==> src/rtl/mac_sequencer_if.sv <==
// Result handshake bundle between the MAC sequencer and the output buffer writer.
// The sequencer drives valid/data/addr; the writer returns ready.
interface mac_sequencer_if #(
    parameter int ADDR_W = 8
);
    logic              res_valid;
    logic              res_ready;
    logic [7:0]        res_data;
    logic [ADDR_W-1:0] res_addr;

    modport master (
        output res_valid,
        output res_data,
        output res_addr,
        input  res_ready
    );

    modport slave (
        input  res_valid,
        input  res_data,
        input  res_addr,
        output res_ready
    );
endinterface

==> src/rtl/mac_sequencer.sv <==
// Convolution MAC control: walks every valid KxK window of the image, drives
// memory addresses and accumulator controls, and hands each result downstream.
module mac_sequencer #(
    parameter int IMG_W   = 4,
    parameter int IMG_H   = 4,
    parameter int K       = 3,
    parameter int ADDR_W  = 8,
    parameter int FADDR_W = 4
) (
    input  logic               clk,
    input  logic               rst,
    input  logic               start,
    output logic               busy,
    output logic               done,
    output logic [ADDR_W-1:0]  img_addr,
    output logic [FADDR_W-1:0] filt_addr,
    output logic               mac_rst_acc,
    output logic               mac_acc_en,
    input  logic [7:0]         mac_out,
    mac_sequencer_if.master    res
);

    localparam int OUT_W = IMG_W - K + 1;
    localparam int OUT_H = IMG_H - K + 1;

    localparam logic [ADDR_W-1:0]  IMG_W_A    = ADDR_W'(IMG_W);
    localparam logic [ADDR_W-1:0]  OUT_W_A    = ADDR_W'(OUT_W);
    localparam logic [ADDR_W-1:0]  OUT_W_LAST = ADDR_W'(OUT_W - 1);
    localparam logic [ADDR_W-1:0]  OUT_H_LAST = ADDR_W'(OUT_H - 1);
    localparam logic [FADDR_W-1:0] K_F        = FADDR_W'(K);
    localparam logic [FADDR_W-1:0] K_LAST     = FADDR_W'(K - 1);

    typedef enum logic [2:0] {
        IDLE,
        CLEAR,
        ACCUM,
        DRAIN,
        CAPTURE,
        EMIT,
        DONE
    } state_t;

    state_t             state,  state_n;
    logic [ADDR_W-1:0]  row,    row_n;
    logic [ADDR_W-1:0]  col,    col_n;
    logic [FADDR_W-1:0] fr,     fr_n;
    logic [FADDR_W-1:0] fc,     fc_n;
    logic [7:0]         res_data_q, res_data_n;
    logic [ADDR_W-1:0]  res_addr_q, res_addr_n;
    logic               acc_en_q;

    always_ff @(posedge clk or posedge rst) begin
        if (rst) begin
            state      <= IDLE;
            row        <= '0;
            col        <= '0;
            fr         <= '0;
            fc         <= '0;
            res_data_q <= '0;
            res_addr_q <= '0;
            acc_en_q   <= 1'b0;
        end else begin
            state      <= state_n;
            row        <= row_n;
            col        <= col_n;
            fr         <= fr_n;
            fc         <= fc_n;
            res_data_q <= res_data_n;
            res_addr_q <= res_addr_n;
            // Memory read data arrives one cycle after the address issue.
            acc_en_q   <= (state == ACCUM);
        end
    end

    always_comb begin
        state_n    = state;
        row_n      = row;
        col_n      = col;
        fr_n       = fr;
        fc_n       = fc;
        res_data_n = res_data_q;
        res_addr_n = res_addr_q;

        unique case (state)
            IDLE: begin
                if (start) begin
                    state_n = CLEAR;
                    row_n   = '0;
                    col_n   = '0;
                end
            end
            CLEAR: begin
                state_n = ACCUM;
                fr_n    = '0;
                fc_n    = '0;
            end
            ACCUM: begin
                if (fc == K_LAST) begin
                    fc_n = '0;
                    if (fr == K_LAST) begin
                        fr_n    = '0;
                        state_n = DRAIN;
                    end else begin
                        fr_n = fr + FADDR_W'(1);
                    end
                end else begin
                    fc_n = fc + FADDR_W'(1);
                end
            end
            DRAIN: begin
                state_n = CAPTURE;
            end
            CAPTURE: begin
                res_data_n = mac_out;
                res_addr_n = row * OUT_W_A + col;
                state_n    = EMIT;
            end
            EMIT: begin
                if (res.res_ready) begin
                    if (row == OUT_H_LAST && col == OUT_W_LAST) begin
                        state_n = DONE;
                    end else begin
                        state_n = CLEAR;
                        if (col == OUT_W_LAST) begin
                            col_n = '0;
                            row_n = row + ADDR_W'(1);
                        end else begin
                            col_n = col + ADDR_W'(1);
                        end
                    end
                end
            end
            DONE: begin
                state_n = IDLE;
                row_n   = '0;
                col_n   = '0;
            end
            default: begin
                state_n = IDLE;
            end
        endcase
    end

    always_comb begin
        busy          = (state != IDLE);
        done          = (state == DONE);
        mac_rst_acc   = (state == CLEAR);
        mac_acc_en    = acc_en_q;
        img_addr      = '0;
        filt_addr     = '0;
        if (state == ACCUM) begin
            img_addr  = (row + ADDR_W'(fr)) * IMG_W_A + col + ADDR_W'(fc);
            filt_addr = fr * K_F + fc;
        end
        res.res_valid = (state == EMIT);
        res.res_data  = res_data_q;
        res.res_addr  = res_addr_q;
    end

endmodule

==> src/flat_wrapper.sv <==
// flat-port wrapper written by rule: the top's interface ports become plain ports
module mac_sequencer_flat 
#(
    parameter int IMG_W   = 4,
    parameter int IMG_H   = 4,
    parameter int K       = 3,
    parameter int ADDR_W  = 8,
    parameter int FADDR_W = 4
)
  (clk, rst, start, busy, done, img_addr, filt_addr, mac_rst_acc, mac_acc_en, mac_out, res_res_valid, res_res_data, res_res_addr, res_res_ready);
  mac_sequencer_if #(.ADDR_W(ADDR_W)) res_i ();
  input  logic clk;
  input  logic rst;
  input  logic start;
  output logic busy;
  output logic done;
  output logic [ADDR_W-1:0] img_addr;
  output logic [FADDR_W-1:0] filt_addr;
  output logic mac_rst_acc;
  output logic mac_acc_en;
  input  logic [7:0] mac_out;
  output wire logic [$bits(res_i.res_valid)-1:0] res_res_valid;
  output wire logic [$bits(res_i.res_data)-1:0] res_res_data;
  output wire logic [$bits(res_i.res_addr)-1:0] res_res_addr;
  input wire logic [$bits(res_i.res_ready)-1:0] res_res_ready;
  assign res_res_valid = res_i.res_valid;
  assign res_res_data = res_i.res_data;
  assign res_res_addr = res_i.res_addr;
  assign res_i.res_ready = res_res_ready;
  mac_sequencer #(.IMG_W(IMG_W), .IMG_H(IMG_H), .K(K), .ADDR_W(ADDR_W), .FADDR_W(FADDR_W)) u_core (.clk(clk), .rst(rst), .start(start), .busy(busy), .done(done), .img_addr(img_addr), .filt_addr(filt_addr), .mac_rst_acc(mac_rst_acc), .mac_acc_en(mac_acc_en), .mac_out(mac_out), .res(res_i));
endmodule
==> config.mk <==
export PLATFORM = ihp-sg13g2
export DESIGN_NAME = mac_sequencer_flat
export DESIGN_NICKNAME = d
export VERILOG_FILES = /design/src/rtl/mac_sequencer_if.sv /design/src/rtl/mac_sequencer.sv /design/src/flat_wrapper.sv
export SDC_FILE = /design/constraint.sdc
export NUM_CORES = 1
export LEC_CHECK = 0
export ABC_AREA = 1
export BUFFER_PORTS_ARGS = -buffer_cell sg13g2_buf_4
export CAP_MARGIN = 15
export CORE_MARGIN = 24
export CORE_UTILIZATION = 35
export CTS_CLUSTER_SIZE = 8
export DETAILED_ROUTE_END_ITERATION = 8
export PLACE_DENSITY = 0.57
export SKIP_CTS_REPAIR_TIMING = 1
export SLEW_MARGIN = 30
export SYNTH_ARGS = -nofsm -noshare
export SYNTH_HDL_FRONTEND = slang
export SYNTH_SLANG_ARGS = --single-unit
==> constraint.sdc <==
create_clock -name clk -period 1.9 [get_ports clk]
set_input_delay 0.19 -clock clk [delete_from_list [all_inputs] [get_ports clk]]
set_output_delay 0.19 -clock clk [all_outputs]
set_load 0.05 [all_outputs]
==> ihp-sg13g2_excerpts/config.mk <==
# Some lines of ihp-sg13g2/config.mk
# A value set with ?= is a default, which the design's own settings replace.
export DONT_USE_CELLS += \
sg13g2_lgcp_1 \
sg13g2_sighold \
sg13g2_slgcp_1 \
sg13g2_dfrbp_2
export IO_PLACER_V ?= Metal2
export IO_PLACER_H ?= Metal3
export MIN_ROUTING_LAYER    ?= Metal2
export MAX_ROUTING_LAYER    ?= Metal5
==> ihp-sg13g2_excerpts/tech.lef <==
# Some lines of ihp-sg13g2/lef/sg13g2_tech.lef
LAYER Metal2
  TYPE ROUTING ;
  DIRECTION VERTICAL ;
  PITCH 0.48 ;
  WIDTH 0.20 ;
END Metal2
LAYER Metal3
  TYPE ROUTING ;
  DIRECTION HORIZONTAL ;
  PITCH 0.42 ;
  WIDTH 0.20 ;
END Metal3
LAYER Metal4
  TYPE ROUTING ;
  DIRECTION VERTICAL ;
  PITCH 0.48 ;
  WIDTH 0.20 ;
END Metal4
LAYER Metal5
  TYPE ROUTING ;
  DIRECTION HORIZONTAL ;
  PITCH 0.42 ;
  WIDTH 0.20 ;
END Metal5
# Some lines of ihp-sg13g2/lef/sg13g2_stdcell.lef
SITE CoreSite
  CLASS CORE ;
  SIZE 0.48 BY 3.78 ;
END CoreSite
==> ihp-sg13g2_excerpts/setRC.tcl <==
# Some lines of ihp-sg13g2/setRC.tcl
# kohm/um and pF/um, for estimates until the routed wires are extracted.
set_layer_rc -layer Metal2 -resistance 2.53519E-03 -capacitance 1.69121E-04
set_layer_rc -layer Metal3 -resistance 1.54329E-03 -capacitance 1.82832E-04
set_layer_rc -layer Metal4 -resistance 6.31424E-04 -capacitance 1.66454E-04
set_layer_rc -layer Metal5 -resistance 6.84051E-04 -capacitance 8.57431E-05
set_wire_rc -signal -resistance 2.07259E-03 -capacitance 1.73072E-04
set_wire_rc -clock -resistance 2.48603E-03 -capacitance 1.44812E-04
==> ihp-sg13g2_excerpts/cells.lib <==
/* Parts of the Liberty data used for synthesis and timing (excerpt, values as in the source).
   Cells: for some kinds of gate, the type with the most instances after synthesis. Some cells of
   the worst setup path after layout are included. Some of that path's arcs have their delay table,
   with only the index points near the path's slews and loads. Where several tables fit an arc's
   edges, the slowest sets its delay; tables that set no delay on this path are left out. Everything
   else is left out. */
/* ihp-sg13g2/lib/sg13g2_stdcell_typ_1p20V_25C.lib */
library (sg13g2_stdcell_typ_1p20V_25C) {
  delay_model : table_lookup;
  capacitive_load_unit (1,pf);
  leakage_power_unit : "1pW";
  time_unit : "1ns";
  voltage_unit : "1V";
  nom_temperature : 25;
  nom_voltage : 1.2;
  operating_conditions (sg13g2_stdcell_typ_1p20V_25C) {
    process : 1;
    temperature : 25;
    voltage : 1.2;
  }
  lu_table_template (TIMING_DELAY_7x7ds1) {
    variable_1 : input_net_transition;
    variable_2 : total_output_net_capacitance;
  }
  cell (sg13g2_and2_1) {
    area : 9.072;
    pin (X) {
      direction : "output";
      function : "(A*B)";
      timing () {
        related_pin : "A";
        timing_sense : positive_unate;
        timing_type : combinational;
        cell_fall (TIMING_DELAY_7x7ds1) {
          index_1 ("0.0966, 0.174");
          index_2 ("0.001, 0.0234, 0.039");
          values ( \
            "0.0899375, 0.147249, 0.182314", \
            "0.110853, 0.169767, 0.205039" \
          );
        }
      }
    }
    pin (A) {
      direction : "input";
      capacitance : 0.00254256;
      rise_capacitance : 0.00254437;
      fall_capacitance : 0.00254074;
    }
    pin (B) {
      direction : "input";
      capacitance : 0.00253612;
      rise_capacitance : 0.0025895;
      fall_capacitance : 0.00248274;
    }
  }
  cell (sg13g2_buf_8) {
    area : 23.5872;
    pin (X) {
      direction : "output";
      function : "A";
      timing () {
        related_pin : "A";
        timing_sense : positive_unate;
        timing_type : combinational;
        cell_rise (TIMING_DELAY_7x7ds1) {
          index_1 ("0.0186, 0.0966");
          index_2 ("0.001, 0.1872");
          values ( \
            "0.0558704, 0.128711", \
            "0.0936785, 0.167695" \
          );
        }
      }
    }
    pin (A) {
      direction : "input";
      capacitance : 0.00856578;
      rise_capacitance : 0.00870885;
      fall_capacitance : 0.00842272;
    }
  }
  cell (sg13g2_dfrbpq_1) {
    area : 48.9888;
    cell_leakage_power : 510.516;
    pin (Q) {
      direction : "output";
      function : "IQ";
    }
    pin (CLK) {
      direction : "input";
      capacitance : 0.00276968;
      rise_capacitance : 0.00296935;
      fall_capacitance : 0.00253673;
    }
    pin (D) {
      direction : "input";
      capacitance : 0.00141962;
      rise_capacitance : 0.00140953;
      fall_capacitance : 0.00142972;
    }
    pin (RESET_B) {
      direction : "input";
      capacitance : 0.00508666;
      rise_capacitance : 0.00509659;
      fall_capacitance : 0.00507838;
    }
    ff (IQ,IQN) {
      clear : "RESET_B'";
      clocked_on : "CLK";
      next_state : "D";
    }
  }
  cell (sg13g2_inv_1) {
    area : 5.4432;
    cell_leakage_power : 63.0032;
    pin (Y) {
      direction : "output";
      function : "!(A)";
    }
    pin (A) {
      direction : "input";
      capacitance : 0.00286745;
      rise_capacitance : 0.0029192;
      fall_capacitance : 0.00281571;
    }
  }
  cell (sg13g2_nand2_1) {
    area : 7.2576;
    cell_leakage_power : 81.2456;
    pin (Y) {
      direction : "output";
      function : "!(A*B)";
    }
    pin (A) {
      direction : "input";
      capacitance : 0.00288593;
      rise_capacitance : 0.00292764;
      fall_capacitance : 0.00284422;
    }
    pin (B) {
      direction : "input";
      capacitance : 0.00297812;
      rise_capacitance : 0.00309603;
      fall_capacitance : 0.0028602;
    }
  }
  cell (sg13g2_nand2_2) {
    area : 10.8864;
    pin (Y) {
      direction : "output";
      function : "!(A*B)";
      timing () {
        related_pin : "A";
        timing_sense : negative_unate;
        timing_type : combinational;
        cell_fall (TIMING_DELAY_7x7ds1) {
          index_1 ("0.0186, 0.0966");
          index_2 ("0.001, 0.0468");
          values ( \
            "0.027759, 0.128487", \
            "0.0486642, 0.169885" \
          );
        }
      }
    }
    pin (A) {
      direction : "input";
      capacitance : 0.00559162;
      rise_capacitance : 0.00568422;
      fall_capacitance : 0.00549903;
    }
    pin (B) {
      direction : "input";
      capacitance : 0.00571313;
      rise_capacitance : 0.00595231;
      fall_capacitance : 0.00547395;
    }
  }
  cell (sg13g2_nor2_1) {
    area : 7.2576;
    cell_leakage_power : 82.9235;
    pin (Y) {
      direction : "output";
      function : "!(A+B)";
    }
    pin (A) {
      direction : "input";
      capacitance : 0.00304068;
      rise_capacitance : 0.00301218;
      fall_capacitance : 0.00306918;
    }
    pin (B) {
      direction : "input";
      capacitance : 0.00291906;
      rise_capacitance : 0.00299277;
      fall_capacitance : 0.00284534;
    }
  }
  cell (sg13g2_o21ai_1) {
    area : 9.072;
    pin (Y) {
      direction : "output";
      function : "!((A1+A2)*B1)";
      timing () {
        related_pin : "B1";
        timing_sense : negative_unate;
        timing_type : combinational;
        when : "(!A1 * A2)";
        cell_rise (TIMING_DELAY_7x7ds1) {
          index_1 ("0.0186, 0.0966");
          index_2 ("0.001, 0.0234");
          values ( \
            "0.0262113, 0.103863", \
            "0.049992, 0.147256" \
          );
        }
      }
    }
    pin (A1) {
      direction : "input";
      capacitance : 0.00337155;
      rise_capacitance : 0.00346418;
      fall_capacitance : 0.00327892;
    }
    pin (A2) {
      direction : "input";
      capacitance : 0.0033406;
      rise_capacitance : 0.00352754;
      fall_capacitance : 0.00315366;
    }
    pin (B1) {
      direction : "input";
      capacitance : 0.00320963;
      rise_capacitance : 0.00329962;
      fall_capacitance : 0.00311964;
    }
  }
}
# Use of the excerpt's cells after synthesis
[synth_cell_usage]
columns = ["cell", "count", "area_um2"]
rows = [
  ["nand2_1", 52, 377.4],
  ["inv_1", 46, 250.4],
  ["dfrbpq_1", 44, 2155.5],
  ["nor2_1", 38, 275.8],
  ["o21ai_1", 30, 272.2],
  ["nand2_2", 13, 141.5],
  ["and2_1", 6, 54.4],
  ["other types (20)", 149, 1680.1],
  ["total", 378, 5207.3],
]

# Cell delays on the worst setup path of the routed design
# Extracted parasitics: loads include the wires, and delays are computed at the effective capacitance, not at the whole load.
[layout_path_start]
path_kind = "reg-to-output"
launch_clk_at_ns = 0.2290
[layout_arcs]
columns = ["cell", "arc", "edges", "input_wire_delay_ns", "input_transition_ns", "output_load_pF", "arc_delay_ns"]
rows = [
  ["dfrbpq_2", "CLK->Q", "rise->rise", 0.0000, 0.0416, 0.0277, 0.2202],
  ["nand2_2", "A->Y", "rise->fall", 0.0002, 0.0674, 0.0216, 0.0917],
  ["buf_1", "A->X", "fall->fall", 0.0003, 0.0802, 0.0078, 0.0956],
  ["nand3_1", "C->Y", "fall->rise", 0.0001, 0.0345, 0.0075, 0.0570],
  ["nand3_1", "A->Y", "rise->fall", 0.0001, 0.0559, 0.0089, 0.1059],
  ["and2_1", "A->X", "fall->fall", 0.0000, 0.0994, 0.0033, 0.0967],
  ["inv_1", "A->Y", "fall->rise", 0.0000, 0.0236, 0.0102, 0.0487],
  ["nand3_1", "B->Y", "rise->fall", 0.0001, 0.0483, 0.0074, 0.1027],
  ["o21ai_1", "B1->Y", "fall->rise", 0.0000, 0.0935, 0.0137, 0.1035],
  ["nand2_2", "B->Y", "rise->fall", 0.0002, 0.1663, 0.0099, 0.0945],
  ["nand2_2", "A->Y", "fall->rise", 0.0001, 0.0584, 0.0179, 0.0587],
  ["nand2_2", "A->Y", "rise->fall", 0.0004, 0.0532, 0.0090, 0.0561],
  ["nand2_2", "A->Y", "fall->rise", 0.0001, 0.0480, 0.0103, 0.0428],
  ["nand2_2", "A->Y", "rise->fall", 0.0001, 0.0408, 0.0127, 0.0609],
  ["nand3_1", "A->Y", "fall->rise", 0.0000, 0.0576, 0.0070, 0.0571],
  ["nand2_2", "A->Y", "rise->fall", 0.0000, 0.0552, 0.0078, 0.0540],
  ["nor2b_2", "A->Y", "fall->rise", 0.0001, 0.0541, 0.0095, 0.0666],
  ["buf_8", "A->X", "rise->rise", 0.0001, 0.0606, 0.0524, 0.0962],
]
[layout_capture]
arrival_time_ns = 1.7404
required_time_ns = 1.7100
setup_slack_ns = -0.0304

==> results.json <==
{
  "synth_seq_cells": 44,
  "postRouteAntennaNets": 0,
  "grtUsageTotal_pct": 5.28,
  "powerDensity_nw_per_um2": 773,
  "grt_pass1_wl_um": 17300,
  "synth_area_leaders": "dfrbpq_1 41%, nand2_1 7.2%, xnor2_1 5.9%",
  "pin_count": 45,
  "fp.dieH_um": 170,
  "syn_nets": 390,
  "fin_crit_sh_pct": 102,
  "fillers": 924,
  "critical_path.top_delay_family": "simple AND/OR/NAND/NOR gates",
  "power.leakage_nw": 531,
  "areaGrowthSynthToFinish_pct": 18.7,
  "overflow": 0,
  "post_drt_wl_per_cell_um": 24.1,
  "wl_metal4_um": 175,
  "end_kind": "output pin",
  "hold_viol": 0,
  "worstPathMaxFanout": 4,
  "core-area_um2": 14300,
  "crit_type": "register to output pin",
  "cts-root-buf": "buf_4",
  "synth-simple-area-share_pct": 29.5,
  "grt_max_degree": 9,
  "status": "finished with violations",
  "die_x_um": 170,
  "yosysSeqAreaShare_pct": 41.4,
  "synth_area_um2": 5210,
  "totalNegativeSetupSlack_ns": -0.0304,
  "drive_above_1_share_pct": 20.2,
  "min_period_ns": 1.93,
  "synth_common_cells": "52 x nand2_1, 46 x inv_1, 44 x dfrbpq_1, 38 x nor2_1, 30 x o21ai_1",
  "worst_slack_ns": -0.0304,
  "cp_cell_sequence": "nand2_2 -> buf_1 -> nand3_1 -> nand3_1 -> and2_1 -> inv_1 -> nand3_1 -> o21ai_1 -> nand2_2 -> nand2_2 -> nand2_2 -> nand2_2 -> nand2_2 -> nand3_1 -> nand2_2 -> nor2b_2 -> buf_8",
  "drtPass1Iterations": 4,
  "drt-initial-drc-count": 134,
  "cp_num_buf_inv": 3,
  "nNetsFinal": 466,
  "vdd_drop_max_v": 0.0104,
  "synth_xor_xnor_area_share_pct": 8.64,
  "rsz0062_at_grt": "yes",
  "synth.distinct_cells": 27,
  "syn_inst": 378,
  "cp_data_required_time_ns": 1.71,
  "synth_comb_area_leader": "simple AND/OR/NAND/NOR gates",
  "hp-class": "input pin to register",
  "port_buffers": 44,
  "tightest_slew_ns": 0.350,
  "avgViaCountPerCell": 5.77,
  "wirelength_um": 11000,
  "yosysWarnings": 1,
  "cp.arrival_ns": 1.74,
  "critical_path.most_common_cell": "nand2_2",
  "placed_cell_area_um2": 5910,
  "antenna_found_initial": 0,
  "slew_headroom_pct": 86.0,
  "start_kind": "register",
  "drcViolationCount": 0,
  "clockBufferDepth": 2,
  "place_congestion": 0.513,
  "dr_total_vias": 2633,
  "yosysMostFrequentCell": "nand2_1",
  "slew_viol_final": 0,
  "clk_latency_ns": 0.24,
  "fanout_violations": 0,
  "clock_skew_ns": 0.00768,
  "n_antenna_cell": 0,
  "synth_area_per_cell_um2": 13.8,
  "cts_tree": "built",
  "dp_hpwl_um": 8960,
  "wl_metal2_um": 5900,
  "synth_compound_area_share_pct": 11.2,
  "yosysTopAreaCellShare_pct": 41.4,
  "slowest_delay_ns": 0.22,
  "first_global_vias": 2694,
  "fmax_mhz": 518,
  "clkTransAtPathRegs_ns": 0.05,
  "slowest_stage": "dfrbpq_2",
  "n_tap_cell": 0,
  "violations": "negative setup slack",
  "ys.flop_type": "dfrbpq_1",
  "wl_metal3_um": 4890,
  "multiInputGateArea_um2": 2730,
  "yosysTopAreaCell": "dfrbpq_1",
  "htree_levels": 3,
  "initial_utilization_pct": 36.4,
  "dieArea_um2": 28900,
  "final_area_um2": 6180,
  "row_count": 31,
  "cts.sinks": 44,
  "maxCapViolations": 0,
  "ff_latch_area_um2": 2170,
  "setup_viol": 1,
  "synthMuxAreaShare_pct": 2.79,
  "numCtsBuffers": 9
}
cell families (layout without fill, tap and decap cells):
kind of cell | count (synthesis) | count (layout)
DFF | 44 | 44
muxes | 8 | 8
AOI/OAI and AO/OA | 61 | 61
buffers and inverters | 55 | 133
xor gates and xnor gates | 31 | 31
and+or+nand+nor | 179 | 179
per-stage QoR:
step / hold slack, ns / total power, mW / std cells / utilization [%] / setup WS, ns
4_1_cts: 0.133 / 4.73 / 445 / 42.5 / -0.157
5_1_grt: 0.122 / 5.07 / 456 / 43.3 / -0.177
6_report: 0.141 / 4.78 / 456 / 43.3 / -0.0304
2_1_floorplan: 0.292 / 3.50 / 378 / - / 0.246
3_5_place_dp: 0.288 / 4.32 / 432 / 41.4 / 0.120
3_3_place_gp: 0.285 / 4.30 / 432 / 41.4 / 0.108
state kept, by name (all words and copies together) (netlist names):
register,flops
u_core.row,8
u_core.res.res_data,8
u_core.col,8
u_core.fr,4
u_core.fc,4
u_core.mac_acc_en,1
u_core.res.res_addr,8
u_core.state,3
final timing paths:
check	start	end	slack, ns	depth (start not counted)
max in group asynchronous	rst	u_core.row[1]$_DFFE_PP0P_	1.14	4
worst max register to register	u_core.state[0]$_DFFE_PP0P_	u_core.row[7]$_DFFE_PP0P_	0.32	11
worst max-delay path	u_core.row[0]$_DFFE_PP0P_	img_addr[7]	-0.03	17
worst min register to register	u_core.res.res_addr[0]$_DFFE_PP0P_	u_core.res.res_addr[0]$_DFFE_PP0P_	0.30	2
min in group asynchronous	rst	u_core.res.res_addr[6]$_DFFE_PP0P_	0.31	2
worst min-delay path	mac_out[3]	u_core.res.res_data[3]$_DFFE_PP0P_	0.14	2
layout by cell type, fill, tap and decap left out, types with 4 or more instances in the layout:
master,count
dfrbpq_1,38
nand2_1,48
nand2b_1,8
nor4_1,6
nand3_1,21
nor3_1,18
a21oi_1,25
o21ai_1,30
and2_1,6
mux2_1,8
nor2b_1,8
dfrbpq_2,6
inv_1,50
a21oi_2,4
xnor2_1,21
buf_4,52
inv_4,4
nand2_2,17
xor2_1,10
buf_1,23
nor2_1,37
layout make-up:
cell class / instances / area share (%)
multi-input combinational: 279 / 44.2
sequential: 44 / 35.0
timing repair buffer: 68 / 13.3
inverter: 52 / 4.99
clock buffer: 9 / 2.11
clock inverter: 4 / 0.352
per-layer routing:
layer | up-vias | share of wire (%) | track usage (%)
Metal3 | 24 | 45 | 8.24
Metal4 | 0 | 1.6 | 0
Metal5 | - | 0 | 0
Metal2 | 1189 | 54 | 13.4
Metal1 | 1420 | - | -
where the power goes:
group | switching [mW] | internal, mW
Sequential | 0.162 | 1.48
Combinational | 1.67 | 1.07
Clock | 0.221 | 0.181
Total | 2.05 | 2.73
Power figures use the tool's default switching activity.
